The PDK used here is IHP SG13G2 with a modified .lib file: the timing, capacitance and power values were changed, while the .lef, .gds and wire RC files are unchanged. All results below are for the modified .lib, and differ from what the original PDK gives.

[src/rtl/his_readout_fsm_if.sv]
// Histogram readout bus: BRAM second-port read/clear strobes plus the bin stream.
// Purely combinational wiring, no latency of its own.
// The bin stream is valid/ready; the memory side has no backpressure (fixed 1-cycle read).
interface his_readout_fsm_if #(
   parameter int NB    = 8,
   parameter int CNT_W = 16
);
   // Histogram memory port
   logic             mem_rd_en;
   logic             mem_bank;
   logic [NB-1:0]    mem_addr;
   logic [CNT_W-1:0] mem_rd_data;
   logic             mem_wr_en;

   // Bin stream towards depth/peak processing
   logic             bin_valid;
   logic             bin_ready;
   logic [NB-1:0]    bin_addr;
   logic [CNT_W-1:0] bin_count;
   logic             bin_last;

   // Readout engine side
   modport master (
      output mem_rd_en, mem_bank, mem_addr, mem_wr_en,
      input  mem_rd_data,
      output bin_valid, bin_addr, bin_count, bin_last,
      input  bin_ready
   );

   // Memory / downstream side
   modport slave (
      input  mem_rd_en, mem_bank, mem_addr, mem_wr_en,
      output mem_rd_data,
      input  bin_valid, bin_addr, bin_count, bin_last,
      output bin_ready
   );
endinterface

[src/rtl/his_readout_fsm.sv]
// Read-and-clear scan of one histogram bank: stream every bin, zero it, track the peak.
// 3 cycles per bin with bin_ready high; acq_done -> peak_valid is 3*BIN_NUM+1 cycles.
// Holds each bin on the stream until bin_ready; acq_done while busy is dropped and flagged.
module his_readout_fsm #(
   parameter int NB      = 8,
   parameter int BIN_NUM = 256,
   parameter int CNT_W   = 16
) (
   input  logic             clk,
   input  logic             res,
   input  logic             acq_done,
   input  logic             done_bank,
   his_readout_fsm_if.master bus,
   output logic             peak_valid,
   output logic [NB-1:0]    peak_bin,
   output logic [CNT_W-1:0] peak_count,
   output logic             busy,
   output logic             overrun
);

   localparam logic [NB-1:0] LAST_IDX = NB'(BIN_NUM - 1);

   typedef enum logic [2:0] {IDLE, RD, CAP, OUT, DONE} state_t;

   state_t        state;
   logic [NB-1:0] idx;

   // Scan sequencer; every output is a register updated here.
   always_ff @(posedge clk) begin
      if (res) begin
         state          <= IDLE;
         idx            <= '0;
         bus.mem_rd_en  <= 1'b0;
         bus.mem_bank   <= 1'b0;
         bus.mem_addr   <= '0;
         bus.mem_wr_en  <= 1'b0;
         bus.bin_valid  <= 1'b0;
         bus.bin_addr   <= '0;
         bus.bin_count  <= '0;
         bus.bin_last   <= 1'b0;
         peak_valid     <= 1'b0;
         peak_bin       <= '0;
         peak_count     <= '0;
         busy           <= 1'b0;
         overrun        <= 1'b0;
      end else begin
         // Requests are only accepted from IDLE; anything else is reported and dropped.
         overrun    <= acq_done && (state != IDLE);
         peak_valid <= 1'b0;

         case (state)
            IDLE: begin
               if (acq_done) begin
                  bus.mem_bank  <= done_bank;
                  idx           <= '0;
                  peak_bin      <= '0;
                  peak_count    <= '0;
                  bus.mem_addr  <= '0;
                  bus.mem_rd_en <= 1'b1;
                  busy          <= 1'b1;
                  state         <= RD;
               end
            end

            RD: begin
               // Read issued this cycle; next cycle clears the same bin while data returns.
               bus.mem_rd_en <= 1'b0;
               bus.mem_wr_en <= 1'b1;
               state         <= CAP;
            end

            CAP: begin
               bus.mem_wr_en <= 1'b0;
               bus.bin_count <= bus.mem_rd_data;
               bus.bin_addr  <= idx;
               bus.bin_last  <= (idx == LAST_IDX);
               bus.bin_valid <= 1'b1;
               // Strict compare so equal counts keep the earlier bin.
               if (bus.mem_rd_data > peak_count) begin
                  peak_count <= bus.mem_rd_data;
                  peak_bin   <= idx;
               end
               state <= OUT;
            end

            OUT: begin
               if (bus.bin_ready) begin
                  bus.bin_valid <= 1'b0;
                  if (bus.bin_last) begin
                     peak_valid <= 1'b1;
                     state      <= DONE;
                  end else begin
                     idx           <= idx + 1'b1;
                     bus.mem_addr  <= idx + 1'b1;
                     bus.mem_rd_en <= 1'b1;
                     state         <= RD;
                  end
               end
            end

            DONE: begin
               busy  <= 1'b0;
               state <= IDLE;
            end

            default: begin
               busy  <= 1'b0;
               state <= IDLE;
            end
         endcase
      end
   end

endmodule

[src/flat_wrapper.sv]
// flat-port wrapper written by rule: the top's interface ports become plain ports
module his_readout_fsm_flat 
#(
   parameter int NB      = 8,
   parameter int BIN_NUM = 256,
   parameter int CNT_W   = 16
)
  (clk, res, acq_done, done_bank, peak_valid, peak_bin, peak_count, busy, overrun, bus_mem_rd_en, bus_mem_bank, bus_mem_addr, bus_mem_wr_en, bus_mem_rd_data, bus_bin_valid, bus_bin_addr, bus_bin_count, bus_bin_last, bus_bin_ready);
  his_readout_fsm_if #(.NB(NB), .CNT_W(CNT_W)) bus_i ();
  input  logic clk;
  input  logic res;
  input  logic acq_done;
  input  logic done_bank;
  output logic peak_valid;
  output logic [NB-1:0] peak_bin;
  output logic [CNT_W-1:0] peak_count;
  output logic busy;
  output logic overrun;
  output wire logic [$bits(bus_i.mem_rd_en)-1:0] bus_mem_rd_en;
  output wire logic [$bits(bus_i.mem_bank)-1:0] bus_mem_bank;
  output wire logic [$bits(bus_i.mem_addr)-1:0] bus_mem_addr;
  output wire logic [$bits(bus_i.mem_wr_en)-1:0] bus_mem_wr_en;
  input wire logic [$bits(bus_i.mem_rd_data)-1:0] bus_mem_rd_data;
  output wire logic [$bits(bus_i.bin_valid)-1:0] bus_bin_valid;
  output wire logic [$bits(bus_i.bin_addr)-1:0] bus_bin_addr;
  output wire logic [$bits(bus_i.bin_count)-1:0] bus_bin_count;
  output wire logic [$bits(bus_i.bin_last)-1:0] bus_bin_last;
  input wire logic [$bits(bus_i.bin_ready)-1:0] bus_bin_ready;
  assign bus_mem_rd_en = bus_i.mem_rd_en;
  assign bus_mem_bank = bus_i.mem_bank;
  assign bus_mem_addr = bus_i.mem_addr;
  assign bus_mem_wr_en = bus_i.mem_wr_en;
  assign bus_i.mem_rd_data = bus_mem_rd_data;
  assign bus_bin_valid = bus_i.bin_valid;
  assign bus_bin_addr = bus_i.bin_addr;
  assign bus_bin_count = bus_i.bin_count;
  assign bus_bin_last = bus_i.bin_last;
  assign bus_i.bin_ready = bus_bin_ready;
  his_readout_fsm #(.NB(NB), .BIN_NUM(BIN_NUM), .CNT_W(CNT_W)) u_core (.clk(clk), .res(res), .acq_done(acq_done), .done_bank(done_bank), .bus(bus_i), .peak_valid(peak_valid), .peak_bin(peak_bin), .peak_count(peak_count), .busy(busy), .overrun(overrun));
endmodule
[config.mk]
export PLATFORM = ihp-sg13g2
export DESIGN_NAME = his_readout_fsm_flat
export DESIGN_NICKNAME = d
export VERILOG_FILES = /design/src/rtl/his_readout_fsm_if.sv /design/src/rtl/his_readout_fsm.sv /design/src/flat_wrapper.sv
export SDC_FILE = /design/constraint.sdc
export NUM_CORES = 1
export LEC_CHECK = 0
export BUFFER_PORTS_ARGS = -buffer_cell sg13g2_buf_4
export CAP_MARGIN = 25
export CORE_MARGIN = 20
export CORE_UTILIZATION = 59
export DETAILED_ROUTE_END_ITERATION = 10
export HOLD_SLACK_MARGIN = 0.06
export LIB_FILES = /design/modified/sg13g2_stdcell_typ_1p20V_25C.lib
export PLACE_DENSITY = 0.9
export SLEW_MARGIN = 20
export SYNTH_ARGS = -nofsm -noshare
export SYNTH_HDL_FRONTEND = slang
export SYNTH_SLANG_ARGS = --single-unit
export TNS_END_PERCENT = 5
[constraint.sdc]
create_clock -name clk -period 2.1 [get_ports clk]
set_input_delay 0 -clock clk [delete_from_list [all_inputs] [get_ports clk]]
set_output_delay 0 -clock clk [all_outputs]
set_load 0.1 [all_outputs]
[ihp-sg13g2_excerpts/config.mk]
# Some lines of ihp-sg13g2/config.mk
# The design's config.mk overrides what is set with ?=.
export DONT_USE_CELLS += \
sg13g2_lgcp_1 \
sg13g2_sighold \
sg13g2_slgcp_1 \
sg13g2_dfrbp_2
export CORE_MARGIN ?= 17.5
export PLACE_DENSITY ?= 0.65
export MIN_ROUTING_LAYER    ?= Metal2
export MAX_ROUTING_LAYER    ?= Metal5
[ihp-sg13g2_excerpts/tech.lef]
# Some lines of ihp-sg13g2/lef/sg13g2_tech.lef
LAYER Metal1
  TYPE ROUTING ;
  DIRECTION HORIZONTAL ;
  PITCH 0.42 ;
  WIDTH 0.16 ;
END Metal1
LAYER Metal2
  TYPE ROUTING ;
  DIRECTION VERTICAL ;
  PITCH 0.48 ;
  WIDTH 0.20 ;
END Metal2
LAYER Metal3
  TYPE ROUTING ;
  DIRECTION HORIZONTAL ;
  PITCH 0.42 ;
  WIDTH 0.20 ;
END Metal3
LAYER Metal4
  TYPE ROUTING ;
  DIRECTION VERTICAL ;
  PITCH 0.48 ;
  WIDTH 0.20 ;
END Metal4
LAYER Metal5
  TYPE ROUTING ;
  DIRECTION HORIZONTAL ;
  PITCH 0.42 ;
  WIDTH 0.20 ;
END Metal5
# Some lines of ihp-sg13g2/lef/sg13g2_stdcell.lef
SITE CoreSite
  CLASS CORE ;
  SIZE 0.48 BY 3.78 ;
END CoreSite
[ihp-sg13g2_excerpts/setRC.tcl]
# Some lines of ihp-sg13g2/setRC.tcl
# Resistance in kohm and capacitance in pF, per um of wire. Final timing uses extracted values instead.
set_layer_rc -layer Metal2 -resistance 2.53519E-03 -capacitance 1.69121E-04
set_layer_rc -layer Metal3 -resistance 1.54329E-03 -capacitance 1.82832E-04
set_layer_rc -layer Metal4 -resistance 6.31424E-04 -capacitance 1.66454E-04
set_layer_rc -layer Metal5 -resistance 6.84051E-04 -capacitance 8.57431E-05
set_wire_rc -signal -resistance 2.07259E-03 -capacitance 1.73072E-04
set_wire_rc -clock -resistance 2.48603E-03 -capacitance 1.44812E-04
[ihp-sg13g2_excerpts/modified/cells.lib]
/* modified .lib: these are not the original PDK's values */
/* Excerpt of the modified library that the flow read. Cells: for some kinds of gate, the type with
   the most instances after synthesis of run 1. It also covers part of the worst setup path after
   layout of run 1. Delay tables are given for some arcs of that path, cut to the rows and columns
   near its slews and loads. Of an arc's conditions, only those that set its delay on the path are
   kept. The other tables are samples, cut to their first index points. Other cells, attributes and
   tables are omitted. */
/* /design/modified/sg13g2_stdcell_typ_1p20V_25C.lib (modified) */
library (sg13g2_stdcell_typ_1p20V_25C) {
  delay_model : table_lookup;
  capacitive_load_unit (1,pf);
  leakage_power_unit : "1pW";
  time_unit : "1ns";
  voltage_unit : "1V";
  nom_voltage : 1.2;
  power_lut_template (POWER_7x7ds1) {
    variable_1 : input_transition_time;
    variable_2 : total_output_net_capacitance;
  }
  lu_table_template (TIMING_DELAY_7x7ds1) {
    variable_1 : input_net_transition;
    variable_2 : total_output_net_capacitance;
  }
  power_lut_template (passive_POWER_7x1ds1) {
    variable_1 : input_transition_time;
  }
  cell (sg13g2_a21oi_1) {
    area : 9.072;
    cell_leakage_power : 196.9;
    pin (Y) {
      direction : "output";
      function : "!((A1*A2)+B1)";
      max_capacitance : 0.3;
      internal_power () {
        related_pin : "B1";
        rise_power (POWER_7x7ds1) {
          index_1 ("0.0186, 0.0966, 0.174");
          index_2 ("0.001, 0.0234");
          values ( \
            "0.00154335, 0.00185128", \
            "0.00150244, 0.00168001", \
            "0.00160842, 0.00162732" \
          );
        }
      }
    }
    pin (A1) {
      direction : "input";
      capacitance : 0.00331531;
    }
    pin (A2) {
      direction : "input";
      capacitance : 0.00335444;
    }
    pin (B1) {
      direction : "input";
      capacitance : 0.00316612;
    }
  }
  cell (sg13g2_a221oi_1) {
    area : 14.5152;
    pin (Y) {
      direction : "output";
      function : "!((A1*A2)+(B1*B2)+C1)";
      max_capacitance : 0.3;
      timing () {
        related_pin : "A2";
        timing_sense : negative_unate;
        timing_type : combinational;
        when : "(A1 * !B1 * !B2 * !C1)";
        cell_fall (TIMING_DELAY_7x7ds1) {
          index_1 ("0.0186, 0.0966");
          index_2 ("0.001, 0.0234");
          values ( \
            "0.0331216, 0.093189", \
            "0.053036, 0.115597" \
          );
        }
      }
    }
    pin (A1) {
      direction : "input";
      capacitance : 0.00326321;
    }
    pin (A2) {
      direction : "input";
      capacitance : 0.00330272;
    }
    pin (B1) {
      direction : "input";
      capacitance : 0.00321698;
    }
    pin (B2) {
      direction : "input";
      capacitance : 0.00332265;
    }
    pin (C1) {
      direction : "input";
      capacitance : 0.00314149;
    }
  }
  cell (sg13g2_and2_1) {
    area : 9.072;
    cell_leakage_power : 136.234;
    pin (X) {
      direction : "output";
      function : "(A*B)";
      max_capacitance : 0.3;
      timing () {
        related_pin : "A";
        timing_sense : positive_unate;
        timing_type : combinational;
        cell_rise (TIMING_DELAY_7x7ds1) {
          index_1 ("0.0186, 0.0966");
          index_2 ("0.001, 0.0234, 0.039");
          values ( \
            "0.0450823, 0.0918558, 0.121574", \
            "0.0669713, 0.114407, 0.144073" \
          );
        }
      }
    }
    pin (A) {
      direction : "input";
      capacitance : 0.00266969;
    }
    pin (B) {
      direction : "input";
      capacitance : 0.00266293;
    }
  }
  cell (sg13g2_buf_1) {
    area : 7.2576;
    cell_leakage_power : 108.111;
    pin (X) {
      direction : "output";
      function : "A";
      max_capacitance : 0.3;
      timing () {
        related_pin : "A";
        timing_sense : positive_unate;
        timing_type : combinational;
        cell_rise (TIMING_DELAY_7x7ds1) {
          index_1 ("0.0186, 0.0966, 0.174, 0.3294");
          index_2 ("0.039, 0.0648, 0.108");
          values ( \
            "0.125524, 0.182347, 0.277266", \
            "0.152371, 0.209105, 0.304169", \
            "0.169331, 0.22616, 0.321097", \
            "0.194487, 0.25106, 0.345885" \
          );
        }
      }
    }
    pin (A) {
      direction : "input";
      capacitance : 0.00239919;
    }
  }
  cell (sg13g2_dfrbpq_1) {
    area : 48.9888;
    cell_leakage_power : 888.298;
    pin (Q) {
      direction : "output";
      function : "IQ";
      max_capacitance : 0.3;
      timing () {
        related_pin : "CLK";
        timing_sense : non_unate;
        timing_type : rising_edge;
        cell_rise (TIMING_DELAY_7x7ds1) {
          index_1 ("0.0186, 0.0966");
          index_2 ("0.0234, 0.039, 0.0648");
          values ( \
            "0.144011, 0.172167, 0.218882", \
            "0.168806, 0.197037, 0.24352" \
          );
        }
      }
    }
    pin (CLK) {
      direction : "input";
      capacitance : 0.00224344;
      internal_power () {
        rise_power (passive_POWER_7x1ds1) {
          index_1 ("0.0186, 0.0966, 0.174");
          values ( \
            "0.00784323, 0.00756895, 0.0075877" \
          );
        }
      }
    }
    pin (D) {
      direction : "input";
      capacitance : 0.00114989;
    }
    pin (RESET_B) {
      direction : "input";
      capacitance : 0.00412019;
    }
    ff (IQ,IQN) {
      clear : "RESET_B'";
      clocked_on : "CLK";
      next_state : "D";
    }
  }
  cell (sg13g2_inv_1) {
    area : 5.4432;
    cell_leakage_power : 57.3329;
    pin (Y) {
      direction : "output";
      function : "!(A)";
      max_capacitance : 0.3;
      timing () {
        related_pin : "A";
        timing_sense : negative_unate;
        timing_type : combinational;
        cell_rise (TIMING_DELAY_7x7ds1) {
          index_1 ("0.0186, 0.0966, 0.174");
          index_2 ("0.001, 0.0234, 0.039");
          values ( \
            "0.0131614, 0.054334, 0.0820077", \
            "0.0254934, 0.0815226, 0.110299", \
            "0.031654, 0.103059, 0.135192" \
          );
        }
      }
    }
    pin (A) {
      direction : "input";
      capacitance : 0.00246601;
    }
  }
  cell (sg13g2_mux2_1) {
    area : 18.144;
    cell_leakage_power : 332.558;
    pin (X) {
      direction : "output";
      function : "(!S*A0)+(S*A1)";
      max_capacitance : 0.3;
      timing () {
        related_pin : "S";
        timing_sense : negative_unate;
        timing_type : combinational;
        when : "(A0 * !A1)";
        cell_fall (TIMING_DELAY_7x7ds1) {
          index_1 ("0.0186, 0.0966, 0.174");
          index_2 ("0.001, 0.0234, 0.039");
          values ( \
            "0.120588, 0.178075, 0.209506", \
            "0.149633, 0.207057, 0.238594", \
            "0.168141, 0.225463, 0.257129" \
          );
        }
      }
    }
    pin (A0) {
      direction : "input";
      capacitance : 0.00239127;
    }
    pin (A1) {
      direction : "input";
      capacitance : 0.00248076;
    }
    pin (S) {
      direction : "input";
      capacitance : 0.00434327;
    }
  }
  cell (sg13g2_nand2_1) {
    area : 7.2576;
    cell_leakage_power : 78.8082;
    pin (Y) {
      direction : "output";
      function : "!(A*B)";
      max_capacitance : 0.3;
      internal_power () {
        related_pin : "B";
        rise_power (POWER_7x7ds1) {
          index_1 ("0.0186, 0.0966");
          index_2 ("0.001, 0.0234");
          values ( \
            "0.00147698, 0.00158869", \
            "0.00136147, 0.00148561" \
          );
        }
      }
    }
    pin (A) {
      direction : "input";
      capacitance : 0.00320338;
    }
    pin (B) {
      direction : "input";
      capacitance : 0.00330571;
    }
  }
  cell (sg13g2_nand4_1) {
    area : 10.8864;
    pin (Y) {
      direction : "output";
      function : "!(A*B*C*D)";
      max_capacitance : 0.3;
      timing () {
        related_pin : "A";
        timing_sense : negative_unate;
        timing_type : combinational;
        cell_fall (TIMING_DELAY_7x7ds1) {
          index_1 ("0.0186, 0.0966");
          index_2 ("0.001, 0.0234");
          values ( \
            "0.0302854, 0.125191", \
            "0.0441404, 0.142836" \
          );
        }
      }
    }
    pin (A) {
      direction : "input";
      capacitance : 0.00318684;
    }
    pin (B) {
      direction : "input";
      capacitance : 0.00334148;
    }
    pin (C) {
      direction : "input";
      capacitance : 0.00336227;
    }
    pin (D) {
      direction : "input";
      capacitance : 0.00332927;
    }
  }
  cell (sg13g2_nor2_1) {
    area : 7.2576;
    cell_leakage_power : 121.068;
    pin (Y) {
      direction : "output";
      function : "!(A+B)";
      max_capacitance : 0.3;
    }
    pin (A) {
      direction : "input";
      capacitance : 0.00249336;
    }
    pin (B) {
      direction : "input";
      capacitance : 0.00239363;
    }
  }
  cell (sg13g2_nor2_2) {
    area : 10.8864;
    pin (Y) {
      direction : "output";
      function : "!(A+B)";
      max_capacitance : 0.3;
      timing () {
        related_pin : "B";
        timing_sense : negative_unate;
        timing_type : combinational;
        cell_rise (TIMING_DELAY_7x7ds1) {
          index_1 ("0.0186, 0.0966");
          index_2 ("0.001, 0.0234, 0.039");
          values ( \
            "0.0164623, 0.0526381, 0.0768367", \
            "0.02734, 0.0706183, 0.0953603" \
          );
        }
      }
    }
    pin (A) {
      direction : "input";
      capacitance : 0.00475872;
    }
    pin (B) {
      direction : "input";
      capacitance : 0.00459554;
    }
  }
  cell (sg13g2_o21ai_1) {
    area : 9.072;
    cell_leakage_power : 154.501;
    pin (Y) {
      direction : "output";
      function : "!((A1+A2)*B1)";
      max_capacitance : 0.3;
      timing () {
        related_pin : "A1";
        timing_sense : negative_unate;
        timing_type : combinational;
        cell_rise (TIMING_DELAY_7x7ds1) {
          index_1 ("0.0186, 0.0966, 0.174");
          index_2 ("0.001, 0.0234, 0.039");
          values ( \
            "0.0481259, 0.161011, 0.238308", \
            "0.0686508, 0.184343, 0.261844", \
            "0.0819965, 0.204311, 0.282095" \
          );
        }
      }
    }
    pin (A1) {
      direction : "input";
      capacitance : 0.00394471;
    }
    pin (A2) {
      direction : "input";
      capacitance : 0.0039085;
    }
    pin (B1) {
      direction : "input";
      capacitance : 0.00375527;
    }
  }
  cell (sg13g2_or2_1) {
    area : 9.072;
    cell_leakage_power : 186.13;
    pin (X) {
      direction : "output";
      function : "(A+B)";
      max_capacitance : 0.3;
      timing () {
        related_pin : "A";
        timing_sense : positive_unate;
        timing_type : combinational;
        cell_rise (TIMING_DELAY_7x7ds1) {
          index_1 ("0.0186, 0.0966");
          index_2 ("0.001, 0.0234");
          values ( \
            "0.0298744, 0.0648407", \
            "0.0495711, 0.0848148" \
          );
        }
      }
    }
    pin (A) {
      direction : "input";
      capacitance : 0.00283906;
    }
    pin (B) {
      direction : "input";
      capacitance : 0.00264169;
    }
  }
  cell (sg13g2_tiehi) {
    area : 7.2576;
    cell_leakage_power : 73.7439;
    pin (L_HI) {
      direction : "output";
      function : "1";
    }
  }
  cell (sg13g2_xnor2_1) {
    area : 14.5152;
    cell_leakage_power : 186.976;
    pin (Y) {
      direction : "output";
      function : "!(A^B)";
      max_capacitance : 0.3;
      timing () {
        related_pin : "A";
        timing_sense : positive_unate;
        timing_type : combinational;
        when : "B";
        cell_rise (TIMING_DELAY_7x7ds1) {
          index_1 ("0.0186, 0.0966, 0.174");
          index_2 ("0.001, 0.0234");
          values ( \
            "0.0481304, 0.092996", \
            "0.0685806, 0.114096", \
            "0.0825693, 0.128818" \
          );
        }
      }
    }
    pin (A) {
      direction : "input";
      capacitance : 0.00500339;
    }
    pin (B) {
      direction : "input";
      capacitance : 0.0045286;
    }
  }
}
Results with the modified .lib:
# ---- Word-level counts from Yosys, hierarchy flattened
# Index checks and enable logic that the tools add are counted.
dict set report op_classes {
  n_reduce_logical 17
  mux 22
  bitwise_logic 3
  n_addsub 1
  eq_ne 8
  order_cmp 1
}
# op count
set ops {}
lappend ops {{two-way mux 16 bit} 2}
lappend ops {{two-way mux 8 bit} 4}
lappend ops {{case mux 16 bit (2 select lines)} 1}
lappend ops {{case mux 8 bit (2 select lines)} 2}
lappend ops {{> comparator 16 bit} 1}
lappend ops {{case mux 3 bit (4 select lines)} 1}
lappend ops {{two-way mux 3 bit} 3}
lappend ops {{adder 8 x 1 -> 8 bit (second input constant)} 1}
lappend ops {{== test 8 bit (second input constant)} 1}
lappend ops {{AND reduction 2 bit} 4}
lappend ops {{AND reduction 4 bit} 2}
lappend ops {{nonzero test 2 bit} 4}
lappend ops {{== test 3 x 2 -> 1 bit (second input constant)} 2}
lappend ops {{!= test 2 bit (second input constant)} 3}
lappend ops {{case mux 1 bit (2 select lines)} 3}
lappend ops {{nonzero test 3 bit} 2}
lappend ops {{OR reduction 3 bit} 2}
lappend ops {{two-way mux 1 bit} 5}
lappend ops {{== test 3 x 1 -> 1 bit (second input constant)} 1}
lappend ops {{zero test 3 bit} 1}
lappend ops {{NOT 1 bit} 3}
lappend ops {{case mux 1 bit (3 select lines)} 1}
lappend ops {{AND reduction 3 bit} 1}
lappend ops {{!= test 2 x 1 -> 1 bit (second input constant)} 1}
lappend ops {{logical AND 1 bit} 1}
dict set report totals {
  input_bits 21
  ff_bits 67
}

# ---- Longest topological paths before layout
# Gate-level depths: netlist of run 1.
dict set report depth {
  ltp_word 4
  ltp_mapped 9
  mapped_depth_nobuf 7
}

# ---- Worst setup path before layout of run 1
# OpenSTA, ideal clock, no wires.
dict set report synth_path {
  path_kind {reg2reg}
  from {reg u_core.peak_count[6]}
  to {reg u_core.peak_bin[6]}
  setup_slack_ns 1.053
  required_ns 2.022
  t_arrival_ns 0.969
  synth_period_minus_slack_ns 1.047
  stages_incl_launch_ff 9
  path_cell_list {dfrbpq_1 > xnor2_1 > nand4_1 > o21ai_1 > a221oi_1 > buf_4 > nor2_2 > buf_8 > mux2_1}
}
dict set report synth_between {
  elab_chain_cells 3
}
# item line_no
set synth_rtl {}
lappend synth_rtl {{from (decl)} his_readout_fsm.sv:16} ;# output logic [CNT_W-1:0] peak_count,
lappend synth_rtl {{from (signal assigned)} his_readout_fsm.sv:80} ;# peak_count <= bus.mem_rd_data;
lappend synth_rtl {{> comparator 16 bit} his_readout_fsm.sv:79} ;# if (bus.mem_rd_data > peak_count) begin
lappend synth_rtl {{!= test 2 x 1 -> 1 bit (no line)} n/a}
lappend synth_rtl {{AND reduction 3 bit (no line)} n/a}
lappend synth_rtl {{to (signal assigned)} his_readout_fsm.sv:81} ;# peak_bin <= idx;
lappend synth_rtl {{to (decl)} his_readout_fsm.sv:15} ;# output logic [NB-1:0] peak_bin,
# No other way between the ends.
# A chain may end at the register's enable or synchronous reset.

# ---- Worst setup path after layout of run 1
dict set report layout_path {
  from {reg u_core.peak_count[7]}
  to {reg u_core.peak_bin[2]}
}
# The elaborated chain is that of the path after synthesis.

# ---- The excerpt's cells in the synthesized netlist of run 1
# cell_type count total_area_um2
set synth_cell_usage {}
lappend synth_cell_usage {dfrbpq_1 67 3282.2}
lappend synth_cell_usage {nand2_1 56 406.4}
lappend synth_cell_usage {a21oi_1 53 480.8}
lappend synth_cell_usage {nor2_1 36 261.3}
lappend synth_cell_usage {o21ai_1 20 181.4}
lappend synth_cell_usage {mux2_1 17 308.4}
lappend synth_cell_usage {buf_1 16 116.1}
lappend synth_cell_usage {inv_1 15 81.6}
lappend synth_cell_usage {xnor2_1 12 174.2}
lappend synth_cell_usage {and2_1 9 81.6}
lappend synth_cell_usage {a221oi_1 6 87.1}
lappend synth_cell_usage {nand4_1 5 54.4}
lappend synth_cell_usage {or2_1 3 27.2}
lappend synth_cell_usage {nor2_2 1 10.9}
lappend synth_cell_usage {tiehi 1 7.3}
lappend synth_cell_usage {{types not in the excerpt (13)} 77 801.9}
lappend synth_cell_usage {total 394 6363.1}

# ---- Slew, load and delay along the final worst setup path of run 1
# Loads are pin plus wire capacitance. Wire resistance can move a delay away from a plain table lookup.
dict set report layout_path_start {
  path_kind {reg2reg}
  launch_clk_at_ns 0.2550
}
# cell_type pins edges input_wire_delay_ns input_transition_ns load_cap_pF cell_delay_ns
set layout_arcs {}
lappend layout_arcs {dfrbpq_1 CLK->Q rise->rise 0.0000 0.0245 0.0362 0.1688}
lappend layout_arcs {xnor2_1 A->Y rise->rise 0.0005 0.0988 0.0078 0.0827}
lappend layout_arcs {nand4_1 A->Y rise->fall 0.0001 0.0630 0.0140 0.0942}
lappend layout_arcs {o21ai_1 A1->Y fall->rise 0.0002 0.0974 0.0087 0.1086}
lappend layout_arcs {a221oi_1 A2->Y rise->fall 0.0001 0.0874 0.0190 0.1006}
lappend layout_arcs {nor2_2 B->Y fall->rise 0.0003 0.0902 0.0168 0.0564}
lappend layout_arcs {buf_1 A->X rise->rise 0.0002 0.0495 0.0485 0.1566}
lappend layout_arcs {buf_1 A->X rise->rise 0.0008 0.1599 0.0419 0.1724}
lappend layout_arcs {mux2_1 S->X rise->fall 0.0003 0.1391 0.0024 0.1633}
dict set report layout_path_end {
  t_arrival_ns 1.3611
  required_ns 2.2797
  setup_slack_ns 0.9186
}

Results with the modified .lib:
==> results of run 1 <==
==> metrics by stage <==
step	cells	hold WS (ns)	worst slack, ns	instance area [µm²]
after floorplan	460	0.04843	1.053	6842
after global placement	552	0.1023	1.045	8092
after detailed placement	552	0.1027	0.9452	8092
after CTS	603	0.1286	0.9420	8921
after global routing	603	0.1225	0.7983	8921
final	603	0.1450	0.9186	8921
==> state kept, by name, indices dropped and copies added (netlist names) <==
register,cells
u_core.bus.bin_addr,8
u_core.bus.bin_count,16
u_core.bus.bin_last,1
u_core.bus.bin_valid,1
u_core.bus.mem_addr,8
u_core.bus.mem_bank,1
u_core.bus.mem_rd_en,1
u_core.bus.mem_wr_en,1
u_core.busy,1
u_core.overrun,1
u_core.peak_bin,8
u_core.peak_count,16
u_core.peak_valid,1
u_core.state,3
==> cell usage after synthesis, types with 2 or more instances <==
| master | number |
|---|---|
| dfrbpq_1 | 67 |
| nand3b_1 | 12 |
| nor4_1 | 2 |
| xnor2_1 | 12 |
| inv_1 | 15 |
| and2_1 | 9 |
| buf_1 | 16 |
| nand2b_1 | 10 |
| mux2_1 | 17 |
| buf_2 | 2 |
| o21ai_1 | 20 |
| nand2_1 | 56 |
| nor2b_1 | 25 |
| nor2_1 | 36 |
| a21oi_1 | 53 |
| xor2_1 | 2 |
| nand4_1 | 5 |
| nand3_1 | 3 |
| a221oi_1 | 6 |
| nor3_1 | 14 |
| and3_1 | 3 |
| or2_1 | 3 |
==> logic make-up (layout without fill, tap and decap cells) <==
group,after synthesis,in the layout,synth area share
DFF,67,67,0.5158
AOI/OAI and AO/OA,80,80,0.1195
other,1,67,0.001141
muxes,17,17,0.04847
and+or+nand+nor,180,180,0.2432
buffers and inverters,35,178,0.03992
xor gates and xnor gates,14,14,0.03194
==> critical path, delay by kind of cell (launching register included) <==
| family | cells | cell delay [ns] |
|---|---|---|
| buffers and inverters | 2 | 0.33 |
| AOI/OAI and AO/OA | 2 | 0.21 |
| DFF | 1 | 0.17 |
| muxes | 1 | 0.16 |
| and+or+nand+nor | 2 | 0.15 |
| xor gates and xnor gates | 1 | 0.08 |
==> power groups by stage <==
stage	logic (mW)	clock network, mW	registers, mW
after CTS	0.481	0.768	1.31
after floorplan	0.179	0	1.48
after detailed placement	0.459	0	1.32
after global placement	0.449	0	1.32
after global routing	0.525	0.826	1.32
final	0.490	0.754	1.31
==> final timing paths <==
check	endpoint	slack (ns)	cells after the start
setup / recovery	u_core.peak_bin[2]$_SDFFE_PP0P_	0.92	8
hold / removal	u_core.overrun$_SDFF_PP0_	0.15	4
setup reg to reg	u_core.peak_bin[2]$_SDFFE_PP0P_	0.92	8
hold reg to reg	u_core.bus.mem_rd_en$_SDFFE_PP0P_	0.17	2
==> what timing repair did <==
item                                   in CTS  in global routing
gates resized for setup                     0                  0
endpoints found under the hold margin      50                  0
hold buffers                               21                  0
==> cells in the final DEF (no fill, tap or decap), types with 2 or more instances in the layout <==
cell type / n
nand2b_1: 10
a21oi_1: 53
mux2_1: 17
or2_1: 3
and3_1: 3
a221oi_1: 6
nor2_1: 36
nor3_1: 14
and2_1: 9
nand4_1: 5
xnor2_1: 12
buf_8: 16
nand2_1: 56
nor4_1: 2
tiehi: 67
nor2b_1: 25
nand3b_1: 12
dlygate4sd3_1: 21
nand3_1: 3
xor2_1: 2
buf_1: 41
dfrbpq_1: 67
buf_4: 85
o21ai_1: 20
inv_1: 15
==> per-layer routing <==
metal,vias to the layer above,track usage,part of all wire
Metal2,1575,0.2988,0.53
Metal1,1726,-,-
Metal3,189,0.1349,0.37
Metal4,3,0.01552,0.094
Metal5,-,0,0.0026
==> final cells by class <==
class	count	share of cell area
clock buffer	30	0.05450
inverter	15	0.009152
multi-input combinational	291	0.3160
sequential	67	0.3679
tie	67	0.05450
timing repair buffer	133	0.1979
==> run summary, run 1 <==
The sink count of the clock tree came out at 67. The post-route clock period utilization was 0.5626. Using the TritonRoute via totals, the vias-per-cell ratio works out to 5.793. The run gives 0 as the number of setup violations in the final report. Kind of launch point of the worst setup path: a register. Startpoint of the lowest-slack register-to-register path: u_core.peak_count[7]$_SDFFE_PP0P_. The internal power came out at 1.807 mW. Initial DRC count: 356. In this run the most critical hold path is launched from acq_done. The run gives 0.002676 ns as the setup clock skew after layout. The type of the worst setup path is register to register. The final reports fail on fanout limit. The number of pins with negative max-slew slack in the final report was 0. TritonCTS built the clock tree. Along the worst path, the maximum fanout reaches 8. The flow inserted 0 tap cells. Number of nets in the layout: 613.

Counting the fill cells in the layout gives 342. The x dimension of the die is 143.9 µm, and the area of the mapped netlist is 6363 µm². The most used flip-flop cell after synthesis is dfrbpq_1. The H-tree depth is 4. The post-synthesis register bit count is 67. The pin count of the biggest net entering global routing was 17.

The global placer's final weighted congestion was 0.5121. The run gives 0.192 as the combinational power share. The flow ran to the end, but the final reports show violations.

The tools report the share of total power in the clock network as 0.295. Sorting the synthesized cells by area gives the leading types as dfrbpq_1 52%, a21oi_1 7.6%, nand2_1 6.4%. Walking the worst path, the cells encountered are xnor2_1 -> nand4_1 -> o21ai_1 -> a221oi_1 -> nor2_2 -> buf_1 -> buf_1 -> mux2_1. Based on the critical path, the design can be clocked at up to 0.8465 GHz. Highest-delay cell along the critical path: dfrbpq_1. 85 I/O pins were placed.

The run gives 0.6245 as the initial cell density of the core. For the total via count after detailed routing, the log shows 3493. Metal3 wirelength from detailed routing: 5814 µm.

The die is 143.9 µm tall. The synthesis-to-finish area growth was 40.21%. The smallest clock period supported by the final layout is computed as 1.181 ns. The run gives 3441 as the via count of the first global-routing pass. The power density over cell area is 286.6 nW/µm².

The post-detailed-route DRC marker count is 0, and the share of power burned in registers is 0.514. For this design the total switching power over the nets is 749.4 µW. The worst slew margin relative to its limit came out at 0.9184. The library cell occupying the most area in the post-synthesis netlist was dfrbpq_1.

The logs give 0 for the final hold violation count and 0.26 ns for the insertion delay to the later sink of the worst-skew pair. The logs give 26 for the number of core rows and 2.557 mW for the total power of the final layout. Each instance of the synthesized netlist takes up on average 16.15 µm². For the pin with the worst max-slew slack, the measured transition is 0.2047 ns.

No sink is reached through more buffers than the 2 on the longest clock path. The total routing resource utilization after global routing is 0.1068, and the switching portion of total power is 0.2931. Post-CTS timing repair inserted 0 buffers for setup. The largest incremental delay on the critical path was 0.17 ns; the multi-input combinational cell area was 2820 µm². In the final layout, flip-flops and latches occupy 3282 µm². The most frequent cell on the critical path was buf_1. Global routing finished with a remaining overflow of 0. The run gives 0 as the number of nets still failing antenna checks after routing.

Setup repair after global routing left no endpoint under its margin. The area share of the largest cell type after synthesis was 0.5158; the detailed-router iteration count before antenna repair was 4. The tools report the share of the core filled with cells as 0.8755. Clock-pin slew was measured on the worst setup and hold paths at 0.02 ns.

Synthesis produced a netlist whose cell count is 394. The kind of end point of the critical path was a register. For the worst setup path, the data arrival time is 1.36 ns. The first global-routing pass estimated 24030 µm of wire. For the final routed database, the setup TNS stands at 0 ns. The tools report the launch point of the critical path as u_core.peak_count[7]$_SDFFE_PP0P_. The number of antenna violations at the first check in global routing was 0; the number of max-cap violations was 0.

The run gives 20690 µm² as the die footprint. Number of max-fanout violations in the final report: 1. IR analysis of the VDD net gives a maximum drop of 0.003499 V. For the synthesis warning total, the log shows 1. In the final routing, the length of wire on Metal2 measures 8314 µm.

The path class of the tightest hold or removal check is input port to register. The sequential cell area fraction in the yosys report was 0.5158; the Metal4 layer wire length in the routed design was 1470 µm. The leakage dissipation was 195.3 nW; the port buffer count was 84. The routed design has 15640 µm of wire. The number of buffers created by CTS was 17; the detailed-route wire length per cell was 25.94 µm. Detailed placement finished with a half-perimeter wire length of 10720 µm. The layout cell share with drive strength beyond 1 works out to 0.1708.

0 antenna diodes ended up in the layout. After floorplanning, the core was sized to cover 10190 µm². The netlist uses 28 different library cells.

The clock root buffer was buf_4. For the required time of the critical path, the log shows 2.28 ns.
No activity file was read; power rests on OpenSTA's default activity.
==> inputs of run 2 (changes only) <==
--- a/config.mk
+++ b/config.mk
@@ -8,11 +8,11 @@
 export BUFFER_PORTS_ARGS = -buffer_cell sg13g2_buf_4
 export CAP_MARGIN = 25
 export CORE_MARGIN = 20
-export CORE_UTILIZATION = 59
+export CORE_UTILIZATION = 50
 export DETAILED_ROUTE_END_ITERATION = 10
 export HOLD_SLACK_MARGIN = 0.06
 export LIB_FILES = /design/modified/sg13g2_stdcell_typ_1p20V_25C.lib
-export PLACE_DENSITY = 0.9
+export PLACE_DENSITY = 0.82
 export SLEW_MARGIN = 20
 export SYNTH_ARGS = -nofsm -noshare
 export SYNTH_HDL_FRONTEND = slang
==> constraint.sdc (replaced) <==
create_clock -name clk -period 1 [get_ports clk]
set_input_delay 0 -clock clk [delete_from_list [all_inputs] [get_ports clk]]
set_output_delay 0 -clock clk [all_outputs]
set_load 0.1 [all_outputs]
Results with the modified .lib:
==> run summary, run 2 (synthesized netlist as in run 1, its figures left out) <==
The tools report the final cell count without fillers as 609 (+1.0%). The startpoint of the lowest-slack register-to-register path was u_core.state[2]$_SDFFE_PP0P_. The final-layout setup total negative slack was 0 ns (unchanged).

The type of the worst setup path was register to register. The initial cell density of the core was 0.5168 (-0.1077). The final hold violation count was 0 (unchanged); the pin count of the biggest net entering global routing was 17 (unchanged).

The run gives 0 (unchanged) as the number of max-cap violations. The run finished, with violations left. The number of nets still failing antenna checks after routing was 0 (unchanged); the number of top-level pins was 85 (unchanged). The cell depth of the worst min-delay path was 4 (unchanged). The total setup buffers inserted after CTS came out at 0 (unchanged). The path with the worst hold slack has its endpoint at u_core.overrun$_SDFF_PP0_. Kind of end point of the critical path: a register. The setup slack of the worst register-to-register path was 0.12 ns (-0.80 ns).

The run gives 4 (unchanged) as the H-tree depth. The share of the core filled with cells came out at 0.7309 (-0.1446). In the layout the commonest cells are 86 x buf_4, 67 x tiehi, 60 x dfrbpq_1. The logs give 0 (unchanged) for the tap cell count and 0 (unchanged) for the number of setup violations in the final report. The run gives 1 (unchanged) as the number of max-fanout violations in the final report.

For the number of nets in the layout, the log shows 619 (+0.98%). The tools report the number of pins with negative max-slew slack in the final report as 0 (unchanged). The tools report the leakage dissipation as 350.0 nW (+79%). The number of antenna violations at the first check in global routing is 0 (unchanged), and the area of the core is 12310 µm² (+21%). The post-layout minimum cycle time came out at 0.8847 ns (-0.2967 ns). The sum of routed wire length over all layers is 14120 µm (-9.7%), and the number of buffers created by CTS is 17 (unchanged). The insertion delay to the later sink of the worst-skew pair is 0.26 ns (about the same), and the setup clock skew after layout is 0.003549 ns (+0.0008733 ns). Setup repair after global routing left no endpoint under its margin. The power density over cell area came out at 596.2 nW/µm² (+110%). The count of cells along the worst register-to-register path works out to 7 (-1).

The run gives 22560 µm (-6.1%) as the first-pass GRT wire length. The run gives 2 (unchanged) as the maximum count of clock buffers along a single path. The worst slew margin relative to its limit came out at 0.8848 (-0.03361). TritonCTS built the clock tree. The die span in y was 152.8 µm (+6.2%). The checks that failed: fanout limit.

The number of instances in the placed design is 559 (+1.3%). The run gives 0 (unchanged) as the post-detailed-route DRC marker count. Port buffer count: 84 (unchanged).

The terminus of the critical flop-to-flop path was u_core.bus.bin_count[0]$_SDFFE_PP0P_. The via count of the first global-routing pass is 3304 (-4.0%). The number of diodes added for antenna fixing is 0 (unchanged). The transition time at the pin with the least slew margin is 0.2889 ns (+0.08427 ns). The tightest min-delay check is of the input port to register type. The post-route clock period utilization is 0.8847 (+0.3221).

The sum of overflow across all layers after global routing was 0 (unchanged). The library cell used most frequently in the layout, excluding fill and tap cells, is buf_4. In this run the most critical hold path is launched from acq_done. Clock root buffer: buf_4. The largest fanout of any net on the critical path was 8 (unchanged); the initial DRC count was 211 (-41%). The sink count of the clock tree was 67 (unchanged); the die footprint was 23350 µm² (+13%).

The tools report the number of core rows as 29 (+12%). The synthesis-to-finish area growth was 41.43%; the total routing resource utilization after global routing was 0.08507 (-0.02177). The maximum clock rate was 1.130 GHz (+34%); the total via count after detailed routing was 3322 (-4.9%). The CTS clock-pin slew for the worst setup and hold paths was 0.02 ns (about the same).

The estimated wirelength of the detail-placed design was 11000 µm (+2.6%). For the global placer's final weighted congestion, the log shows 0.5250 (+2.5%). The run gives 0.01204 V (+240%) as the maximum VDD drop. Layout cell share with drive strength beyond 1: 0.1905 (+0.01966).

The required time of the critical path was 1.18 ns (-1.10 ns); the x dimension of the die was 152.8 µm (+6.2%). For the data arrival time at the worst-slack endpoint, the log shows 1.07 ns (-0.29 ns). The number of vias per cell came out at 5.455 (-5.8%). The run gives 4 (unchanged) as the detailed-router iteration count before antenna repair.

The largest registers in the layout are u_core.bus.bin_count: 16 flops, u_core.peak_count: 16 flops. STA classifies the critical path startpoint as a register. Detailed-route wire length per cell: 23.19 µm (-11%).
## run 2: stage by stage
step                      total power, mW  setup slack, ns  cell area (µm²)  hold WS, ns
after global routing                5.628          0.04818             8999       0.1263
after floorplan                     3.478         0.003511             6855      0.04843
after detailed placement            3.759           0.1278             8187       0.1131
final                               5.365           0.1153             8999       0.1435
after global placement              3.732           0.1472             8179       0.1073
after CTS                           5.397           0.1216             8999       0.1311
## run 2: report_power, final
group,internal (mW),switching (mW)
logic,0.270,0.756
registers,2.69,0.0637
clock network,0.846,0.735
## run 2: repair_timing
item                      CTS  global route
gates resized for setup     0             0
hold buffers               20             0
hold endpoints to repair   53             0
## run 2: how the worst max path moves through the flow
stage | from | to
2_1_floorplan | u_core.peak_count[2]$_SDFFE_PP0P_ | u_core.peak_count[3]$_SDFFE_PP0P_
3_3_place_gp | u_core.state[1]$_SDFFE_PP0P_ | u_core.peak_bin[5]$_SDFFE_PP0P_
3_5_place_dp | u_core.state[2]$_SDFFE_PP0P_ | u_core.bus.bin_count[4]$_SDFFE_PP0P_
4_1_cts | u_core.state[0]$_SDFFE_PP0P_ | u_core.bus.bin_count[0]$_SDFFE_PP0P_
5_1_grt | u_core.state[1]$_SDFFE_PP0P_ | u_core.peak_bin[4]$_SDFFE_PP0P_
6_report | u_core.state[2]$_SDFFE_PP0P_ | u_core.bus.bin_count[0]$_SDFFE_PP0P_
## run 2: metal layers
metal / share of wire / wire length (µm) / GRT usage
Metal5: 0 / 0 / 0
Metal4: 0.034 / 475 / 0
Metal3: 0.42 / 5944 / 0.1264
Metal2: 0.55 / 7702 / 0.2259
## run 2: worst max-delay path, stage by stage, from the launching register on
cell,delay (ns)
dfrbpq_1,0.14
nand2b_1,0.06
nand2b_1,0.05
buf_1,0.12
buf_1,0.16
buf_1,0.17
nand2_1,0.05
a21oi_1,0.04
## run 2: area by class of cell
cell class,count,area (µm²)
Tie cell,67,486.3
Inverter,15,81.65
Clock buffer,30,486.3
Multi-Input combinational cell,291,2820
Timing Repair Buffer,139,1831
Fill cell,549,3313
Sequential cell,67,3295
